This design was run with modified .lib files in place of the original ASAP7 PDK's. Gate delays, capacitances and power were changed (see the excerpt below), so these are not the results of the original ASAP7. The PDK's .lef, .gds and wire RC files are unchanged.

<file path="src/rtl/wb_stage_buf_pkg.sv">
// Shared types for the memory-to-writeback stage: state encoding, entry record, default widths.
package wb_stage_buf_pkg;

    localparam int DEF_DATA_W = 8;
    localparam int DEF_DST_W  = 4;
    localparam int DEF_CNT_W  = 16;

    typedef enum logic [1:0] {
        ST_EMPTY = 2'd0,
        ST_ONE   = 2'd1,
        ST_TWO   = 2'd2
    } wb_state_e;

    typedef struct packed {
        logic                  write_reg;
        logic [DEF_DST_W-1:0]  dst;
        logic [DEF_DATA_W-1:0] data;
    } wb_entry_t;

    // Register 0 is hard-wired when zero_ro is set, so a write to it is dropped.
    function automatic logic load_write_reg(input logic wr, input logic dst_is_zero,
                                            input logic zero_ro);
        return wr & ~(zero_ro & dst_is_zero);
    endfunction

endpackage

</file>
<file path="src/rtl/wb_stage_buf_fwd_match.sv">
// One forwarding lookup: compares an operand index against the head and skid entries.
module wb_fwd_match
    import wb_stage_buf_pkg::*;
#(
    parameter int DATA_W = DEF_DATA_W,
    parameter int DST_W  = DEF_DST_W
) (
    input  logic [DST_W-1:0]  src,
    input  logic              h_valid,
    input  logic              h_wr,
    input  logic [DST_W-1:0]  h_dst,
    input  logic [DATA_W-1:0] h_data,
    input  logic              s_valid,
    input  logic              s_wr,
    input  logic [DST_W-1:0]  s_dst,
    input  logic [DATA_W-1:0] s_data,
    output logic              hit,
    output logic [DATA_W-1:0] data
);
    logic h_hit, s_hit;

    always_comb begin
        h_hit = h_valid & h_wr & (h_dst == src);
        s_hit = s_valid & s_wr & (s_dst == src);
        hit   = h_hit | s_hit;
        // The skid entry is younger, so it wins when both match.
        if (s_hit)      data = s_data;
        else if (h_hit) data = h_data;
        else            data = '0;
    end
endmodule

</file>
<file path="src/rtl/wb_stage_buf.sv">
// Memory-to-writeback stage with a 2-entry skid buffer, flush and retired-write counter.
// Optional forwarding lookup is enabled by defining WB_STAGE_FWD_EN.
module wb_stage_buf
    import wb_stage_buf_pkg::*;
#(
    parameter int DATA_W      = DEF_DATA_W,
    parameter int DST_W       = DEF_DST_W,
    parameter int CNT_W       = DEF_CNT_W,
    parameter int ZERO_REG_RO = 1
) (
    input  logic              clk,
    input  logic              rst,
    input  logic              flush,
    input  logic              valid_m,
    output logic              ready_m,
    input  logic              writeReg_m,
    input  logic [DST_W-1:0]  dst_m,
    input  logic [DATA_W-1:0] regData_m,
    output logic              valid_w,
    input  logic              ready_w,
    output logic              writeReg_w,
    output logic [DST_W-1:0]  dst_w,
    output logic [DATA_W-1:0] regData_w,
    output logic [CNT_W-1:0]  retire_cnt,
    input  logic [DST_W-1:0]  fwd_src_a,
    input  logic [DST_W-1:0]  fwd_src_b,
    output logic              fwd_hit_a,
    output logic              fwd_hit_b,
    output logic [DATA_W-1:0] fwd_data_a,
    output logic [DATA_W-1:0] fwd_data_b
);
    typedef struct packed {
        logic              wr;
        logic [DST_W-1:0]  dst;
        logic [DATA_W-1:0] data;
    } entry_t;

    wb_state_e        state_q, state_d;
    entry_t           h_q, h_d, s_q, s_d, in_e;
    logic [CNT_W-1:0] cnt_q, cnt_d;
    logic             accept, pop;

    assign ready_m    = (state_q != ST_TWO);
    assign valid_w    = (state_q != ST_EMPTY);
    assign writeReg_w = h_q.wr;
    assign dst_w      = h_q.dst;
    assign regData_w  = h_q.data;
    assign retire_cnt = cnt_q;

    always_comb begin
        accept    = valid_m & ready_m;
        pop       = valid_w & ready_w;
        in_e.wr   = load_write_reg(writeReg_m, (dst_m == '0), (ZERO_REG_RO != 0));
        in_e.dst  = dst_m;
        in_e.data = regData_m;

        state_d = state_q;
        h_d     = h_q;
        s_d     = s_q;
        // A pop in a flush cycle still retires, so the counter ignores flush.
        cnt_d   = (pop && h_q.wr) ? cnt_q + {{(CNT_W-1){1'b0}}, 1'b1} : cnt_q;

        if (flush) begin
            state_d = ST_EMPTY;
        end else begin
            case (state_q)
                ST_EMPTY: if (accept) begin
                    h_d     = in_e;
                    state_d = ST_ONE;
                end
                ST_ONE: begin
                    if (accept && pop) begin
                        h_d = in_e;
                    end else if (accept) begin
                        s_d     = in_e;
                        state_d = ST_TWO;
                    end else if (pop) begin
                        state_d = ST_EMPTY;
                    end
                end
                ST_TWO: if (pop) begin
                    h_d     = s_q;
                    state_d = ST_ONE;
                end
                default: state_d = ST_EMPTY;
            endcase
        end
    end

    always_ff @(posedge clk) begin
        if (rst) begin
            state_q <= ST_EMPTY;
            h_q     <= '0;
            s_q     <= '0;
            cnt_q   <= '0;
        end else begin
            state_q <= state_d;
            h_q     <= h_d;
            s_q     <= s_d;
            cnt_q   <= cnt_d;
        end
    end

`ifdef WB_STAGE_FWD_EN
    wb_fwd_match #(.DATA_W(DATA_W), .DST_W(DST_W)) u_fwd_a (
        .src(fwd_src_a),
        .h_valid(valid_w), .h_wr(h_q.wr), .h_dst(h_q.dst), .h_data(h_q.data),
        .s_valid(state_q == ST_TWO), .s_wr(s_q.wr), .s_dst(s_q.dst), .s_data(s_q.data),
        .hit(fwd_hit_a), .data(fwd_data_a)
    );
    wb_fwd_match #(.DATA_W(DATA_W), .DST_W(DST_W)) u_fwd_b (
        .src(fwd_src_b),
        .h_valid(valid_w), .h_wr(h_q.wr), .h_dst(h_q.dst), .h_data(h_q.data),
        .s_valid(state_q == ST_TWO), .s_wr(s_q.wr), .s_dst(s_q.dst), .s_data(s_q.data),
        .hit(fwd_hit_b), .data(fwd_data_b)
    );
`else
    logic unused_fwd_src;
    assign unused_fwd_src = ^{fwd_src_a, fwd_src_b};
    assign fwd_hit_a      = 1'b0;
    assign fwd_hit_b      = 1'b0;
    assign fwd_data_a     = '0;
    assign fwd_data_b     = '0;
`endif
endmodule

</file>
<file path="config.mk">
export PLATFORM = asap7
export DESIGN_NAME = wb_stage_buf
export DESIGN_NICKNAME = d
export VERILOG_FILES = /design/src/rtl/wb_stage_buf_pkg.sv /design/src/rtl/wb_stage_buf_fwd_match.sv /design/src/rtl/wb_stage_buf.sv
export SDC_FILE = /design/constraint.sdc
export NUM_CORES = 1
export LEC_CHECK = 0
export ABC_AREA = 1
export ABC_CLOCK_PERIOD_IN_PS = 381
export BUFFER_PORTS_ARGS = -buffer_cell BUFx2_ASAP7_75t_R
export CELL_PAD_IN_SITES_DETAIL_PLACEMENT = 0
export CELL_PAD_IN_SITES_GLOBAL_PLACEMENT = 1
export CORE_MARGIN = 1.5
export CORE_UTILIZATION = 35
export CORNER = TC
export CTS_BUF_LIST = BUFx4_ASAP7_75t_R BUFx8_ASAP7_75t_R
export DETAILED_ROUTE_END_ITERATION = 6
export PLACE_DENSITY_LB_ADDON = 0.08
export SLEW_MARGIN = 20
export SYNTH_ARGS = -nofsm -noshare
export SYNTH_HDL_FRONTEND = slang
export SYNTH_SLANG_ARGS = --single-unit
export TC_NLDM_LIB_FILES = /design/modified/asap7sc7p5t_AO_RVT_TT_nldm_211120.lib /design/modified/asap7sc7p5t_INVBUF_RVT_TT_nldm_220122.lib /design/modified/asap7sc7p5t_OA_RVT_TT_nldm_211120.lib /design/modified/asap7sc7p5t_SIMPLE_RVT_TT_nldm_211120.lib /design/modified/asap7sc7p5t_SEQ_RVT_TT_nldm_220123.lib
</file>
<file path="constraint.sdc">
# times in ps, capacitances in fF
create_clock -name clk -period 381 [get_ports clk]
set_clock_uncertainty 5 [all_clocks]
set_input_delay 114.3 -clock clk [delete_from_list [all_inputs] [get_ports clk]]
set_output_delay 114.3 -clock clk [all_outputs]
set_load 2 [all_outputs]
</file>
<file path="asap7_excerpts/config.mk">
# Excerpt of asap7/config.mk
# The design's config.mk overrides what is set with ?=.
export DONT_USE_CELLS          = *x1p*_ASAP7* *xp*_ASAP7*
export DONT_USE_CELLS          += SDF* ICG*
export PLACE_DENSITY ?= 0.60
export MIN_ROUTING_LAYER       ?= M2
export MIN_CLK_ROUTING_LAYER   ?= M4
export MAX_ROUTING_LAYER       ?= M7
</file>
<file path="asap7_excerpts/tech.lef">
# Excerpt of asap7/lef/asap7_tech_1x_201209.lef
LAYER M2
  TYPE ROUTING ;
  DIRECTION HORIZONTAL ;
  WIDTH 0.018 ;
  PITCH 0.045 0.036 ;
END M2
LAYER M3
  TYPE ROUTING ;
  DIRECTION VERTICAL ;
  PITCH 0.036 ;
  WIDTH 0.018 ;
END M3
LAYER M4
  TYPE ROUTING ;
  DIRECTION HORIZONTAL ;
  PITCH 0.048 ;
  WIDTH 0.024 ;
END M4
LAYER M5
  TYPE ROUTING ;
  DIRECTION VERTICAL ;
  PITCH 0.048 ;
  WIDTH 0.024 ;
END M5
LAYER M6
  TYPE ROUTING ;
  DIRECTION HORIZONTAL ;
  PITCH 0.064 ;
  WIDTH 0.032 ;
END M6
LAYER M7
  TYPE ROUTING ;
  DIRECTION VERTICAL ;
  PITCH 0.064 ;
  WIDTH 0.032 ;
  TYPE ROUTING ;
  DIRECTION VERTICAL ;
END M7
# Excerpt of asap7/lef/asap7sc7p5t_28_R_1x_220121a.lef
SITE asap7sc7p5t
  CLASS CORE ;
  SIZE 0.054 BY 0.270 ;
END asap7sc7p5t
</file>
<file path="asap7_excerpts/setRC.tcl">
# Excerpt of asap7/setRC.tcl
# Resistance in kohm and capacitance in fF, per um of wire. Final timing uses extracted values instead.
set_layer_rc -layer M2 -resistance 4.62311E-02 -capacitance 1.84542E-01
set_layer_rc -layer M3 -resistance 3.63251E-02 -capacitance 1.53955E-01
set_layer_rc -layer M4 -resistance 2.03083E-02 -capacitance 1.89434E-01
set_layer_rc -layer M5 -resistance 1.93005E-02 -capacitance 1.71593E-01
set_layer_rc -layer M6 -resistance 1.18619E-02 -capacitance 1.76146E-01
set_layer_rc -layer M7 -resistance 1.25311E-02 -capacitance 1.47030E-01
set_wire_rc -signal -resistance 3.23151E-02 -capacitance 1.73323E-01
set_wire_rc -clock -resistance 5.13971E-02 -capacitance 1.44549E-01
</file>
<file path="asap7_excerpts/modified/cells.lib">
/* Modified .lib (not the original ASAP7 values) */
/* An excerpt, not the whole library; the values are the modified ones that the flow read. Cells:
   for some kinds of gate, the type with the most instances after synthesis of run 1. Some cells of
   the worst setup path after layout of run 1 are included. Some of that path's arcs have their
   delay table, with only the index points near the path's slews and loads. The other tables are
   samples, cut to their first index points. Units and nominal conditions, the same in each file,
   are given once. Everything else is left out. */
/* /design/modified/asap7sc7p5t_AO_RVT_TT_nldm_211120.lib (modified) */
library (asap7sc7p5t_AO_RVT_TT_nldm_211120) {
  delay_model : table_lookup;
  capacitive_load_unit (1,ff);
  leakage_power_unit : "1pW";
  time_unit : "1ps";
  voltage_unit : "1V";
  nom_voltage : 0.7;
  lu_table_template (delay_template_7x7_x1) {
    variable_1 : input_net_transition;
    variable_2 : total_output_net_capacitance;
  }
  power_lut_template (power_template_7x7_x1) {
    variable_1 : input_transition_time;
    variable_2 : total_output_net_capacitance;
  }
  cell (AO21x1_ASAP7_75t_R) {
    area : 0.08748;
    leakage_power () {
      value : 196.559;
    }
    pin (Y) {
      direction : output;
      function : "(A1 * A2) + (B)";
      max_capacitance : 46.08;
      timing () {
        related_pin : "A1";
        timing_sense : positive_unate;
        timing_type : combinational;
        cell_rise (delay_template_7x7_x1) {
          index_1 ("5, 10, 20");
          index_2 ("0.72, 1.44, 2.88");
          values ( \
            "17.3334, 20.7354, 26.9174", \
            "18.4851, 21.8855, 28.0618", \
            "20.6007, 24.0048, 30.1936" \
          );
        }
      }
      internal_power () {
        related_pin : "B";
        when : "(!A1 * !A2)";
        rise_power (power_template_7x7_x1) {
          index_1 ("5, 10");
          index_2 ("0.72, 1.44, 2.88");
          values ( \
            "0.103093, 0.107229, 0.110614", \
            "0.0988502, 0.102752, 0.106262" \
          );
        }
      }
    }
    pin (A1) {
      direction : input;
      capacitance : 0.806236;
    }
    pin (A2) {
      direction : input;
      capacitance : 0.826529;
    }
    pin (B) {
      direction : input;
      capacitance : 0.827569;
    }
  }
}
/* /design/modified/asap7sc7p5t_INVBUF_RVT_TT_nldm_220122.lib (modified) */
library (asap7sc7p5t_INVBUF_RVT_TT_nldm_211120) {
  lu_table_template (delay_template_7x7_x1) {
    variable_1 : input_net_transition;
    variable_2 : total_output_net_capacitance;
  }
  cell (BUFx2_ASAP7_75t_R) {
    area : 0.0729;
    leakage_power () {
      value : 252.388;
    }
    pin (Y) {
      direction : output;
      function : "A";
      max_capacitance : 92.16;
    }
    pin (A) {
      direction : input;
      capacitance : 0.571679;
    }
  }
  cell (BUFx6f_ASAP7_75t_R) {
    area : 0.1458;
    pin (Y) {
      direction : output;
      function : "A";
      max_capacitance : 184.32;
      timing () {
        related_pin : "A";
        timing_sense : positive_unate;
        timing_type : combinational;
        cell_rise (delay_template_7x7_x1) {
          index_1 ("20, 40");
          index_2 ("2.88, 5.76, 11.52");
          values ( \
            "37.4785, 42.0512, 50.1089", \
            "46.9496, 51.6623, 59.8086" \
          );
        }
        cell_fall (delay_template_7x7_x1) {
          index_1 ("40, 80");
          index_2 ("2.88, 5.76, 11.52");
          values ( \
            "51.82, 56.2444, 63.6519", \
            "67.5991, 72.4153, 80.1319" \
          );
        }
      }
    }
    pin (A) {
      direction : input;
      capacitance : 1.28707;
    }
  }
  cell (INVx1_ASAP7_75t_R) {
    area : 0.04374;
    leakage_power () {
      value : 68.5528;
    }
    pin (Y) {
      direction : output;
      function : "!A";
      max_capacitance : 46.08;
      timing () {
        related_pin : "A";
        timing_sense : negative_unate;
        timing_type : combinational;
        cell_rise (delay_template_7x7_x1) {
          index_1 ("5, 10");
          index_2 ("0.72, 1.44, 2.88");
          values ( \
            "11.3277, 16.1396, 25.5438", \
            "14.267, 19.0501, 28.3932" \
          );
        }
      }
    }
    pin (A) {
      direction : input;
      capacitance : 0.911294;
    }
  }
}
/* /design/modified/asap7sc7p5t_OA_RVT_TT_nldm_211120.lib (modified) */
library (asap7sc7p5t_OA_RVT_TT_nldm_211120) {
  lu_table_template (delay_template_7x7_x1) {
    variable_1 : input_net_transition;
    variable_2 : total_output_net_capacitance;
  }
  cell (OA21x2_ASAP7_75t_R) {
    area : 0.10206;
    leakage_power () {
      value : 254.285;
    }
    pin (Y) {
      direction : output;
      function : "(A1 * B) + (A2 * B)";
      max_capacitance : 92.16;
      timing () {
        related_pin : "A1";
        timing_sense : positive_unate;
        timing_type : combinational;
        cell_rise (delay_template_7x7_x1) {
          index_1 ("5, 10, 20");
          index_2 ("1.44, 2.88");
          values ( \
            "37.2318, 43.7415", \
            "39.9163, 46.4216", \
            "45.7595, 52.166" \
          );
        }
      }
    }
    pin (A1) {
      direction : input;
      capacitance : 0.793198;
    }
    pin (A2) {
      direction : input;
      capacitance : 0.836394;
    }
    pin (B) {
      direction : input;
      capacitance : 0.818895;
    }
  }
}
/* /design/modified/asap7sc7p5t_SIMPLE_RVT_TT_nldm_211120.lib (modified) */
library (asap7sc7p5t_SIMPLE_RVT_TT_nldm_211120) {
  lu_table_template (delay_template_7x7_x1) {
    variable_1 : input_net_transition;
    variable_2 : total_output_net_capacitance;
  }
  power_lut_template (power_template_7x7_x1) {
    variable_1 : input_transition_time;
    variable_2 : total_output_net_capacitance;
  }
  cell (AND3x1_ASAP7_75t_R) {
    area : 0.08748;
    leakage_power () {
      value : 142.072;
    }
    pin (Y) {
      direction : output;
      function : "(A * B * C)";
      max_capacitance : 46.08;
      timing () {
        related_pin : "A";
        timing_sense : positive_unate;
        timing_type : combinational;
        cell_rise (delay_template_7x7_x1) {
          index_1 ("5, 10");
          index_2 ("0.72, 1.44");
          values ( \
            "32.8548, 38.5284", \
            "34.7985, 40.5431" \
          );
        }
      }
    }
    pin (A) {
      direction : input;
      capacitance : 0.84335;
    }
    pin (B) {
      direction : input;
      capacitance : 0.790811;
    }
    pin (C) {
      direction : input;
      capacitance : 0.789775;
    }
  }
  cell (NAND2x1_ASAP7_75t_R) {
    area : 0.08748;
    leakage_power () {
      value : 168.786;
    }
    pin (Y) {
      direction : output;
      function : "(!A) + (!B)";
      max_capacitance : 46.08;
    }
    pin (A) {
      direction : input;
      capacitance : 1.0694;
    }
    pin (B) {
      direction : input;
      capacitance : 1.06956;
    }
  }
  cell (NAND2x2_ASAP7_75t_R) {
    area : 0.1458;
    pin (Y) {
      direction : output;
      function : "(!A) + (!B)";
      max_capacitance : 92.16;
      timing () {
        related_pin : "B";
        timing_sense : negative_unate;
        timing_type : combinational;
        cell_rise (delay_template_7x7_x1) {
          index_1 ("20, 40");
          index_2 ("1.44, 2.88");
          values ( \
            "23.4044, 29.4396", \
            "31.2944, 39.4047" \
          );
        }
      }
    }
    pin (A) {
      direction : input;
      capacitance : 2.07581;
    }
    pin (B) {
      direction : input;
      capacitance : 2.20268;
    }
  }
  cell (NOR2x1_ASAP7_75t_R) {
    area : 0.08748;
    leakage_power () {
      value : 132.121;
    }
    pin (Y) {
      direction : output;
      function : "(!A * !B)";
      max_capacitance : 46.08;
      timing () {
        related_pin : "A";
        timing_sense : negative_unate;
        timing_type : combinational;
        cell_rise (delay_template_7x7_x1) {
          index_1 ("5, 10, 20");
          index_2 ("0.72, 1.44");
          values ( \
            "10.5406, 13.727", \
            "12.2483, 15.4599", \
            "14.9596, 18.5332" \
          );
        }
      }
      internal_power () {
        related_pin : "B";
        rise_power (power_template_7x7_x1) {
          index_1 ("5, 10");
          index_2 ("0.72, 1.44, 2.88");
          values ( \
            "0.189307, 0.193017, 0.195683", \
            "0.183305, 0.189014, 0.190598" \
          );
        }
      }
    }
    pin (A) {
      direction : input;
      capacitance : 1.472;
    }
    pin (B) {
      direction : input;
      capacitance : 1.49525;
    }
  }
  cell (OR3x1_ASAP7_75t_R) {
    area : 0.08748;
    leakage_power () {
      value : 202.512;
    }
    pin (Y) {
      direction : output;
      function : "(A) + (B) + (C)";
      max_capacitance : 46.08;
      timing () {
        related_pin : "A";
        timing_sense : positive_unate;
        timing_type : combinational;
        cell_rise (delay_template_7x7_x1) {
          index_1 ("5, 10");
          index_2 ("0.72, 1.44");
          values ( \
            "24.3476, 29.9479", \
            "27.4141, 33.0039" \
          );
        }
      }
    }
    pin (A) {
      direction : input;
      capacitance : 0.627;
    }
    pin (B) {
      direction : input;
      capacitance : 0.586246;
    }
    pin (C) {
      direction : input;
      capacitance : 0.586549;
    }
  }
  cell (TIELOx1_ASAP7_75t_R) {
    area : 0.04374;
    leakage_power () {
      value : 2.54961;
    }
    pin (L) {
      direction : output;
      function : "0";
    }
  }
  cell (XNOR2x2_ASAP7_75t_R) {
    area : 0.16038;
    leakage_power () {
      value : 447.055;
    }
    pin (Y) {
      direction : output;
      function : "(A * B) + (!A * !B)";
      max_capacitance : 92.16;
      timing () {
        related_pin : "A";
        timing_sense : positive_unate;
        timing_type : combinational;
        when : "B";
        cell_rise (delay_template_7x7_x1) {
          index_1 ("5, 10, 20");
          index_2 ("1.44, 2.88, 5.76");
          values ( \
            "26.8129, 31.338, 39.109", \
            "28.2266, 32.7511, 40.5236", \
            "30.9793, 35.4888, 43.2324" \
          );
        }
      }
    }
    pin (A) {
      direction : input;
      capacitance : 1.36172;
    }
    pin (B) {
      direction : input;
      capacitance : 1.31649;
    }
  }
}
/* /design/modified/asap7sc7p5t_SEQ_RVT_TT_nldm_220123.lib (modified) */
library (asap7sc7p5t_SEQ_RVT_TT_nldm_220123) {
  lu_table_template (delay_template_7x7) {
    variable_1 : input_net_transition;
    variable_2 : total_output_net_capacitance;
  }
  power_lut_template (passive_power_template_7x1) {
    variable_1 : input_transition_time;
  }
  cell (DFFHQNx1_ASAP7_75t_R) {
    area : 0.2916;
    leakage_power () {
      value : 438.798;
    }
    pin (QN) {
      direction : output;
      function : "IQN";
      max_capacitance : 46.08;
      timing () {
        related_pin : "CLK";
        timing_sense : non_unate;
        timing_type : rising_edge;
        cell_fall (delay_template_7x7) {
          index_1 ("40, 80");
          index_2 ("1.44, 2.88, 5.76");
          values ( \
            "90.678, 102.982, 121.381", \
            "102.128, 114.438, 132.849" \
          );
        }
      }
    }
    pin (CLK) {
      direction : input;
      capacitance : 0.607662;
      internal_power () {
        when : "(!D * !QN)";
        fall_power (passive_power_template_7x1) {
          index_1 ("5, 10, 20");
          values ( \
            "0.52793, 0.524773, 0.519346" \
          );
        }
      }
    }
    pin (D) {
      direction : input;
      capacitance : 0.715292;
    }
    ff (IQN,IQNN) {
      clocked_on : "CLK";
      next_state : "!D";
    }
  }
}
</file>
Results with the modified .lib:
==> Word level (Yosys, flattened, before mapping) <==
Cells that the tools add are included.
{ "word_totals": {"latch_bits": 0, "out_inout_bits": 49, "ff_bits": 44, "rom_bits": 0, "memories": 0, "elab_cells": 43, "ramBits": 0} }
{ "classes": {"n_div": 0, "n_reduce_logical": 10, "n_mul": 0, "n_bitwise": 6, "eq_ne": 8, "shift": 0, "n_mux": 10, "magnitude_cmp": 0, "add_sub_neg": 1} }
{ "op_table": {"columns": ["op", "count"], "rows": [
  ["$mux 13", 3],
  ["$pmux 13 s3", 1],
  ["$add 16x1->16 const B", 1],
  ["$mux 2", 5],
  ["$ne 2x2->1 const B", 5],
  ["$reduce_and 4->1", 2],
  ["$pmux 2 s3", 1],
  ["$reduce_and 5->1", 1],
  ["$logic_not 4->1", 1],
  ["$and 1x1->1", 3],
  ["$ne 3x3->1 const B", 1],
  ["$not 1->1", 3],
  ["$reduce_bool 3->1", 1],
  ["$eq 2x1->1 const B", 1],
  ["$eq 2x2->1 const B", 1],
  ["$logic_and 1x1->1", 2],
  ["$logic_not 2->1", 1],
  ["$reduce_bool 2->1", 1],
  ["$reduce_or 2->1", 1]
]} }

==> Logic depth before layout (Yosys ltp) <==
Gate-level depths: netlist of run 1.
{ "logic_depth": {"word_depth": 6, "depth_mapped": 7} }

==> Least setup slack after synthesis of run 1 <==
OpenSTA, ideal clock, no wires.
{ "synth_timing": {"kind": "input to register", "startpoint": "input flush", "endpoint": "register h_q (netlist bit dst_w[3])", "slack_ps": -28.6, "arrival_time_ps": 372.6, "stages": 6, "path_cell_list": "INVx1 NAND2x2 NOR3x2 BUFx6f AO21x1 AOI21x1"} }
{ "synth_between": {"elab_chain_len": 2} }
{ "synth_rtl": {"columns": ["element", "line_no", "source"], "rows": [
  ["start, declared", "wb_stage_buf.sv:13", "input logic flush,"],
  ["$not 1->1 (no source line)", null, null],
  ["$reduce_and 5->1 (no source line)", null, null],
  ["end signal, assigned", "wb_stage_buf.sv:93", "h_q <= '0;"],
  ["end signal, assigned", "wb_stage_buf.sv:98", "h_q <= h_d;"],
  ["end, declared", "wb_stage_buf.sv:39", "entry_t h_q, h_d, s_q, s_d, in_e;"]
]} }
Every way passes these cells.
A chain may end at the register's enable or synchronous reset.

==> Worst setup path after layout of run 1 <==
{ "layout_timing": {"startpoint": "register state_q[0]", "endpoint": "output valid_w"} }
{ "layout_between": {"elab_chain_len": 1} }
{ "layout_rtl": {"columns": ["element", "line_no", "source"], "rows": [
  ["start, declared", "wb_stage_buf.sv:38", "wb_state_e state_q, state_d;"],
  ["start signal, assigned", "wb_stage_buf.sv:97", "state_q <= state_d;"],
  ["$reduce_bool 2->1", "wb_stage_buf.sv:44", "assign valid_w = (state_q != ST_EMPTY);"],
  ["end, declared", "wb_stage_buf.sv:19", "output logic valid_w,"]
]} }
Every way passes these cells.

==> Cells and area after synthesis of run 1, for the excerpt's cell types <==
{ "synth_cell_usage": {"columns": ["lib_cell", "count", "area_um2"], "rows": [
  ["INVx1", 48, 2.100],
  ["AO21x1", 47, 4.112],
  ["DFFHQNx1", 44, 12.830],
  ["NOR2x1", 31, 2.712],
  ["BUFx2", 22, 1.604],
  ["NAND2x1", 20, 1.750],
  ["OA21x2", 17, 1.735],
  ["AND3x1", 7, 0.612],
  ["BUFx6f", 2, 0.292],
  ["NAND2x2", 2, 0.292],
  ["XNOR2x2", 1, 0.160],
  ["OR3x1", 1, 0.087],
  ["TIELOx1", 1, 0.044],
  ["types not in the excerpt (16)", 73, 10.221],
  ["total", 316, 38.550]
]} }

==> Slew, load and delay along the final worst setup path of run 1 <==
With extracted wires. A load is pins plus wire; the timer also models wire resistance, so a delay can differ from the table's value at that load.
{ "layout_launch": {"kind": "register to output", "launch_clock_arrival_ps": 119.7} }
{ "layout_path_arcs": {"columns": ["lib_cell", "pins", "edge_in_out", "input_wire_delay_ps", "in_slew_ps", "fanout", "load_fF", "arc_delay_ps", "t_out_ps"], "rows": [
  ["DFFHQNx1", "CLK->QN", "rise->fall", 0.0, 54.2, 2, 3.21, 109.1, 228.8],
  ["BUFx6f", "A->Y", "fall->fall", 0.1, 55.7, 2, 5.25, 61.6, 290.4],
  ["NAND2x2", "B->Y", "fall->rise", 0.6, 23.8, 2, 2.08, 27.7, 318.7],
  ["BUFx6f", "A->Y", "rise->rise", 0.1, 35.7, 1, 2.32, 44.0, 362.8]
]} }
{ "layout_capture": {"arrival_time_ps": 363.1, "required_ps": 261.7, "slack_ps": -101.4} }

Results with the modified .lib:
==> out/results.txt, run 1 <==
status -> finished with violations
failing checks -> setup timing
Cell Chain, Critical Path -> BUFx6f > NAND2x2 > BUFx6f
Critical Path Fanout Max -> 2
P_sw -> 94.57 uW
leakage power -> 106.2 nW
RSZ-0062 raised after global routing -> yes
Crit Path Class -> flip-flop to output port
post-route cell area -> 55.00 sq um
post-route ant nets -> 0
Combinational Power Share -> 23.9%
vias per inst -> 5.599
yosys warns -> 1
CP Data Arrival Time -> 363 ps
clock share of power -> 30.9%
final hold vios -> 0
Diodes inserted -> 0
# nets final -> 473
internal power -> 197.1 uW
Crit path top cell by count -> BUFx6f
Tightest Pin Transition -> 140.9 ps
Synth Register Bits -> 44
drt first pass iters -> 2
Max Transition Viols Final -> 0
htree depth -> 2
Syn Area/Cell -> 0.1220 sq um
Starting Density -> 35.87%
CTS max path bufs -> 2
Mapped Cells -> 316
clock slew at reported path FFs -> 56 ps
Port Buffers -> 48
DRC -> 0
CTS buffer count -> 5
dominant cells by area after synthesis -> DFFHQNx1 (33%), AO21x1 (11%), AOI21x1 (10%)
share of cells above drive strength 1 -> 48.66%
Tmin final -> 482.4 ps
Register Area -> 12.83 sq um
Sw Ratio -> 32.42%
register area share after synthesis -> 33.28%
area leader, netlist -> DFFHQNx1
Sink Count -> 44
relative slew slack -> 55.96%
Worst-Skew Late Latency -> 121 ps
min-delay worst type -> input pin to flip-flop
Die H -> 13.49 um
Routed WL -> 866 um
total power -> 291.7 uW
critical path's slowest cell -> DFFHQNx1
Layout fillers -> 606
# IOs -> 75
routability cong. -> 0.5181
Core Box Area -> 107.5 sq um
Util after Layout -> 51.17%
GRT Total Usage -> 5.702%
synth unique cells -> 29
Final Cycle Share -> 126.6%
Peak VDD IR -> 2528 uV
total number of vias -> 2934
Multi-input gate area -> 21.35 sq um
Area Overhead vs Synth -> 42.66%
Syn Std Cell Area -> 38.55 sq um
Iter 0 DRT Violations -> 28
Synth top area share -> 33.28%
Startpoint Class -> flip-flop
final setup fails -> 75
Die Width -> 13.49 um
Top FF cell, synth -> DFFHQNx1
data required time at the worst endpoint -> 262 ps
largest net degree at the start of global routing -> 18
CTS root buf -> BUFx4
Site Rows -> 38
Power Dens Cells -> 5305 nW/um^2
CP Capture Type -> output port
first-pass GRT wire length -> 1.329 mm
WL per Instance -> 1.653 um
share of flip-flops with an asynchronous set or reset -> 0%
worst setup margin -> -101.4 ps
hold buffers post-CTS -> 0
Peak Freq -> 2.073 GHz
Seq pwr share -> 45.2%
CP Buf/Inv Count -> 2
CTS tree -> built
GR Overflow Total -> 0
Cell Area, Placed -> 44.61 sq um
max-cap violations -> 0
vias in the first global route -> 2742
CP top delay family -> flip-flops
Die ar. -> 182.1 sq um
HPWL after DPL -> 594.3 um
CP peak stage delay -> 109 ps
==> per-layer routing <==
metal,track usage (%),vias up,wire [um]
M7,0,-,0
M6,0,0,0
M5,2.066,0,36
M4,2.164,37,61
M3,10.06,141,376
M2,13.76,1521,391
M1,-,1235,-
==> path summary, 6_finish.rpt <==
kind	from	endpoint	slack (ps)	cells after the start
setup / recovery	state_q[0]	valid_w	-101	3
setup reg to reg	state_q[0]	regData_w[7]	-81	8
hold reg to reg	s_q[10]	s_q[10]	89	2
hold / removal	regData_m[1]	s_q[1]	26	3
==> worst register-to-register path, stage delays in order (launching register included) <==
cell,delay (ps)
DFFHQNx1,109
BUFx6f,62
BUFx12f,43
AO21x1,30
NAND2x2,37
NOR3x2,44
BUFx6f,67
AO21x1,31
AOI21x1,16
==> cells in the final DEF (no fill, tap or decap) <==
cell       n
AOI21x1   33
INVx2     12
NAND2x1    6
NOR3x2     5
DFFHQNx1  44
AND4x2     1
INVx6      1
AO21x1    47
AND2x6     1
NOR2x2     3
BUFx4      6
TIELOx1   18
BUFx12f    5
AND2x2     3
AND3x1     7
NOR3x1     2
BUFx3     92
AO211x2    1
INVx4      3
BUFx8      1
OR3x1      1
XNOR2x2    1
INVx1     39
BUFx6f    25
AND2x4     2
AOI211x1   4
BUFx2     17
NAND2x2   16
NOR2x1    29
AO31x2     6
OA21x2    17
==> kinds of logic after synthesis <==
group	synth area share, %
AOI/OAI and AO/OA	31.20
DFF	33.28
other	0.1135
and+or+nand+nor	18.95
buffers and inverters	16.04
xor gates and xnor gates	0.4160
==> timing repair <==
action / CTS / global route
gates resized for setup: 55 / 42
setup buffers: 47 / 13
pin swaps: 6 / 26
cloned: 2 / 3
endpoints found under the hold margin: 0 / 0
endpoints found under the setup margin: 48 / 75
==> area by class of cell <==
cell class	count	share of cell area, %
Multi-Input combinational cell	185	38.81
Timing Repair Buffer	140	26.09
Sequential cell	44	23.33
Inverter	53	4.852
Tap cell	76	4.030
Tie cell	18	1.432
Clock buffer	6	1.246
Clock inverter	2	0.2121
==> stage by stage <==
| stage | setup TNS, ps | hold WS, ps | instances | worst slack, ps |
|---|---|---|---|---|
| global placement | -1288 | 77.01 | 451 | -52.81 |
| floorplan | -284.4 | 75.00 | 333 | -21.44 |
| global route | -4886 | 19.21 | 524 | -115.6 |
| CTS | -3422 | 30.02 | 508 | -104.3 |
| detailed placement | -1317 | 77.43 | 451 | -53.01 |
| finish | -3965 | 25.99 | 524 | -101.4 |
==> Yosys cell counts (2+ instances only) <==
master	number
AO21x1	47
NAND2x2	2
BUFx2	22
INVx2	3
AOI21x1	33
NOR3x1	5
BUFx4f	2
AO31x2	6
NAND2x1	20
INVx1	48
AOI211x1	4
INVx4	2
BUFx12f	4
AND2x2	4
NOR2x1	31
DFFHQNx1	44
AND3x1	7
BUFx6f	2
OA21x2	17
BUFx3	4
==> power by group through the flow <==
stage | logic (mW) | clock network, mW | registers, mW
after detailed placement | 0.0522 | 0 | 0.139
after global placement | 0.0522 | 0 | 0.139
final | 0.0697 | 0.0902 | 0.132
after CTS | 0.0649 | 0.0926 | 0.132
after floorplan | 0.0429 | 0 | 0.139
after global routing | 0.0730 | 0.0967 | 0.132
==> registers in the layout, summed over array words and instances (netlist names) <==
signal / flops
writeReg_w: 1
state_q: 2
regData_w: 8
s_q: 13
dst_w: 4
retire_cnt: 16
Power figures use the tool's default switching activity.
==> inputs of run 2 (changes only) <==
Settings changed: ABC_AREA 1 to not set.
Results with the modified .lib:
==> run 2 against run 1 <==
  * The flow still finishes with violations (setup timing)
  * Final cell count fell by 3.8%
  * Fmax fell by 8.4%
  * Sequential share of layout area rose by 1.0 points
  * Count of clock-buffer cells in the layout fell by 1
  * Sequential cell count did not move
  * Setup slack got worse by 44 ps
  * Hold slack improved by 15 ps
  * Via count fell by 0.10%
  * Global-route usage rose by 0.25 points
  * Clock power fell by 1%
  * Largest cell class unchanged
  * Largest power group unchanged
==> out/results.txt, run 2 <==
dominant cells by area after synthesis -> DFFHQNx1 (37%), BUFx2 (6.2%), AOI211x1 (6.0%)
vias per inst -> 5.815
CTS max path bufs -> 2
Area Overhead vs Synth -> 50.46%
Tightest Pin Transition -> 147.1 ps
register area share after synthesis -> 36.61%
post-route cell area -> 52.74 sq um
dpl ws -> -116.0 ps
drt first pass iters -> 2
reg2reg path depth -> 7
first-pass GRT wire length -> 1.304 mm
Crit Path Class -> flip-flop to output port
most common cell after layout, fill and taps aside -> BUFx3
Post-synth top cells -> INVx1 (47), DFFHQNx1 (44), BUFx2 (30), AND3x1 (20)
flop-to-flop setup slack -> -123 ps
Critical Path Fanout Max -> 3
DRC -> 0
critical path's slowest cell -> DFFHQNx1
Multi-input gate area -> 17.93 sq um
CP Data Arrival Time -> 407 ps
Die Width -> 13.01 um
hold_ws -> 40.90 ps
max reg flops -> 16
CP Capture Type -> output port
Max Transition Viols Final -> 0
total power -> 283.1 uW
most frequent cells in the layout -> BUFx3 (104), DFFHQNx1 (43), BUFx6f (33)
M4 WL -> 52 um
Tmin final -> 526.6 ps
GRT Total Usage -> 5.954%
Crit path top cell by count -> BUFx6f
most frequent cell after synthesis -> INVx1
routability cong. -> 0.5095
M2 wire length -> 332 um
Power Dens Cells -> 5368 nW/um^2
Startpoint Class -> flip-flop
Site Rows -> 36
status -> finished with violations
final setup fails -> 75
Syn Area/Cell -> 0.1221 sq um
Fin Setup TNS -> -5887 ps
Sink Count -> 44
Cell Chain, Critical Path -> BUFx3 > AND2x4 > BUFx6f > INVx4 > BUFx6f
Die H -> 13.01 um
Synth Register Bits -> 44
Starting Density -> 36.10%
htree depth -> 2
clock slew at reported path FFs -> 62 ps
vias in the first global route -> 2871
final hold vios -> 0
Core Box Area -> 97.10 sq um
Layout Cells excl Fill -> 504
Die ar. -> 169.2 sq um
Iter 0 DRT Violations -> 68
area leader, netlist -> DFFHQNx1
Final Cycle Share -> 138.2%
Top FF cell, synth -> DFFHQNx1
RSZ-0062 raised after global routing -> yes
relative slew slack -> 54.02%
Register Area -> 12.85 sq um
Routed WL -> 840 um
CTS buffer count -> 5
GR Overflow Total -> 0
Syn Std Cell Area -> 35.05 sq um
HPWL after DPL -> 584.7 um
# IOs -> 75
Synth top area share -> 36.61%
share of cells above drive strength 1 -> 57.41%
post-route ant nets -> 0
synth unique cells -> 31
worst setup path end -> valid_w
reg2reg end -> retire_cnt[5]
Diodes inserted -> 0
leakage power -> 111.4 nW
Peak VDD IR -> 1814 uV
Layout fillers -> 546
worst setup path start -> state_q[0]
Cells after DPL -> 438
WL M3 -> 422 um
WL per Instance -> 1.667 um
worst flop-to-flop path startpoint -> state_q[0]
largest net degree at the start of global routing -> 16
CTS root buf -> BUFx4
CP peak stage delay -> 101 ps
total number of vias -> 2931
Util after Layout -> 54.31%
Cell Area, Placed -> 43.61 sq um
Mapped Cells -> 287
Worst-Skew Late Latency -> 123 ps
worst setup margin -> -145.6 ps
data required time at the worst endpoint -> 262 ps
Port Buffers -> 48
max-cap violations -> 0
hold buffers post-CTS -> 0
CTS tree -> built
Peak Freq -> 1.899 GHz
# nets final -> 457
share of flip-flops with an asynchronous set or reset -> 0%
failing checks -> setup timing
yosys warns -> 1
min-delay worst type -> input pin to flip-flop
## run 2: cell types whose count changed in the layout (fill, tap and decap cells not counted), moves of 10 or more
cell and change:
AO21x1 -29, NOR2x1 -22, OR3x1 +10, AOI21x1 -31, BUFx3 +12, OA211x2 +18, AND3x1 +13
## run 2: routing by layer
metal,vias to the layer above,share of wire [%],track usage [%]
M7,-,0,0
M3,118,50,12.56
M2,1548,40,12.46
M5,0,3.8,1.861
M4,44,6.2,1.953
M1,1221,-,-
M6,0,0,0
## run 2: worst min path at each step
stage	from	endpoint	cells past startpoint
floorplan	retire_cnt[7]	retire_cnt[7]	1
global placement	s_q[12]	s_q[12]	2
detailed placement	s_q[12]	s_q[12]	2
CTS	regData_m[0]	s_q[0]	2
global route	regData_m[1]	s_q[1]	2
finish	regData_m[0]	regData_w[0]	4
## run 2: report_power, final
group,internal (mW),switching (mW)
sequential,0.129,0.00286
clock,0.0284,0.0609
combinational,0.0305,0.0309
total,0.188,0.0947
## run 2: kinds of logic (layout without fill, tap and decap cells)
logic type / after synthesis / after routing / share of synthesized area, %
compound gates: 74 / 74 / 25.54
xor+xnor: 2 / 2 / 0.9151
buf+inv: 87 / 214 / 15.10
flops: 44 / 44 / 36.61
other cells: 1 / 18 / 0.1248
simple gates: 79 / 80 / 21.71
## run 2: cell type report
cell class / count / share of cell area, %
multi-input combinational: 156 / 34.01
sequential: 44 / 24.36
tap: 72 / 3.981
tie: 18 / 1.493
clock inverter: 3 / 0.4976
timing repair buffer: 158 / 30.00
clock buffer: 5 / 0.9677
inverter: 48 / 4.700
## run 2: worst max-delay path, delay by kind of cell (launching register included)
kind	cells	cell delay, ps
buf+inv	4	150
flops	1	101
simple gates	1	35
## run 2: what timing repair did
item,CTS,global route
setup buffers,43,12
hold endpoints to repair,0,0
cloned,2,2
pin swaps,10,7
endpoints found under the setup margin,74,75
resized for setup,80,19
==> inputs of run 3 (changes only) <==
Settings changed: CORE_UTILIZATION 35 to 38.
Results with the modified .lib:
==> run 3 against run 2 <==
  * The flow still finishes with violations (setup timing)
  * Sequential power is essentially flat
  * Global-route usage grew 0.46 points
  * Final area shrank 2.2%
  * Register-to-register slack gained 8 ps
  * Setup slack gained 25 ps
==> out/results.txt, run 3 (synthesis gave the netlist of run 2 again) <==
CP Data Arrival Time -> 382 ps
CTS root buf -> BUFx4
most used routing layer in global routing -> M2
Critical Path Fanout Max -> 5
# IOs -> 75
largest net degree at the start of global routing -> 25
CTS max path bufs -> 2
Die H -> 12.60 um
CP Capture Type -> output port
share of cells above drive strength 1 -> 54.57%
first-pass GRT wire length -> 1.354 mm
Port Buffers -> 48
Final Cycle Share -> 131.7%
Max Transition Viols Final -> 0
max reg flops -> 16
max-cap violations -> 0
HPWL after DPL -> 561.1 um
Die Width -> 12.60 um
Cells after DPL -> 432
Die ar. -> 158.9 sq um
DRC -> 0
Site Rows -> 35
WL per Instance -> 1.688 um
GRT Total Usage -> 6.414%
P_sw -> 88.92 uW
hold buffers post-CTS -> 0
M3 Use GR -> 13.47%
Peak VDD IR -> 2374 uV
clock slew at reported path FFs -> 57 ps
data required time at the worst endpoint -> 262 ps
Power Dens Cells -> 5449 nW/um^2
total power -> 280.9 uW
# nets final -> 452
Area Overhead vs Synth -> 47.09%
leakage power -> 106.0 nW
htree depth -> 2
min-delay worst type -> input pin to flip-flop
Startpoint Class -> flip-flop
clock share of power -> 30.6%
hold_ws -> 45.53 ps
final setup fails -> 75
Iter 0 DRT Violations -> 55
Worst-Skew Late Latency -> 120 ps
Tightest Pin Transition -> 146.1 ps
routability cong. -> 0.5018
relative slew slack -> 54.34%
Core Box Area -> 90.32 sq um
post-route ant nets -> 0
final hold vios -> 0
GR M2 Demand/Resource -> 13.75%
Layout Cells excl Fill -> 497
Crit Path Class -> flip-flop to output port
Seq pwr share -> 47.0%
Sw Ratio -> 31.65%
M4 capacity usage during global routing -> 2.038%
worst setup margin -> -120.7 ps
failing checks -> setup timing
Starting Density -> 38.81%
internal power -> 191.9 uW
total number of vias -> 2931
Sink Count -> 44
Tmin final -> 501.7 ps
vias per inst -> 5.897
Util after Layout -> 57.08%
Fin Setup TNS -> -5275 ps
Diodes inserted -> 0
GR Overflow Total -> 0
vias in the first global route -> 2810
Layout fillers -> 505
CTS buffer count -> 5
drt first pass iters -> 4
Combinational Power Share -> 22.3%
CTS tree -> built
Routed WL -> 839 um
status -> finished with violations
Peak Freq -> 1.993 GHz
most common cell after layout, fill and taps aside -> BUFx3
RSZ-0062 raised after global routing -> yes
most frequent cells in the layout -> BUFx3 (101), DFFHQNx1 (43), BUFx6f (33)
[run 3: changes by cell type in the layout (fill, tap and decap cells not counted), moves of 2 or more]
cell / change
NAND2x1: +10
NAND2x2: -10
BUFx3: -3
INVx3: +3
INVx4: -3
BUFx12f: -2
BUFx2: -2
INVx1: -2
[run 3: cell type report]
| type | instances | area [sq um] | share of cell area, % |
|---|---|---|---|
| tie cells | 18 | 0.7873 | 1.527 |
| clock buffers | 6 | 0.6124 | 1.188 |
| repair buffers | 152 | 15.09 | 29.27 |
| inverters | 48 | 2.537 | 4.921 |
| flip-flops and latches | 44 | 12.85 | 24.92 |
| well taps | 70 | 2.041 | 3.959 |
| multi-input cells | 157 | 17.51 | 33.96 |
| clock inverters | 2 | 0.1312 | 0.2545 |
[run 3: path summary, 6_finish.rpt]
path / from / endpoint / slack, ps / cells after the start
max: state_q[1] / valid_w / -121 / 4
max reg2reg: state_q[0] / s_q[0] / -115 / 6
min reg2reg: s_q[12] / s_q[12] / 110 / 2
min: regData_m[1] / regData_w[1] / 46 / 4
[run 3: critical path: stages, from the launching register on]
cell      delay [ps]
DFFHQNx2         112
BUFx6f            55
AND2x4            43
INVx4             18
BUFx6f            35
[run 3: power by group through the flow]
stage / sequential [mW] / combinational [mW] / clock (mW)
detailed placement: 0.138 / 0.0479 / 0
global route: 0.133 / 0.0657 / 0.0912
floorplan: 0.138 / 0.0374 / 0
CTS: 0.132 / 0.0601 / 0.0877
finish: 0.132 / 0.0627 / 0.0861
global placement: 0.138 / 0.0479 / 0
[run 3: per-layer routing]
metal | share of wire, % | up-vias | wire length, um
M7 | 0 | - | 0
M6 | 0 | 0 | 0
M2 | 39 | 1524 | 329
M1 | - | 1215 | -
M5 | 4.2 | 0 | 35
M4 | 6.8 | 43 | 57
M3 | 50 | 149 | 416
[run 3: stage by stage]
step | setup slack [ps] | area (sq um)
floorplan | -74.56 | 36.65
global placement | -115.8 | 43.32
detailed placement | -116.4 | 43.32
CTS | -122.1 | 50.34
global route | -133.3 | 51.55
finish | -120.7 | 51.55
[run 3: what timing repair did]
action,4_1_cts,5_1_grt
gates resized for setup,86,7
setup buffers,42,11
cloned,4,0
pin swaps,14,10
setup endpoints to repair,73,75
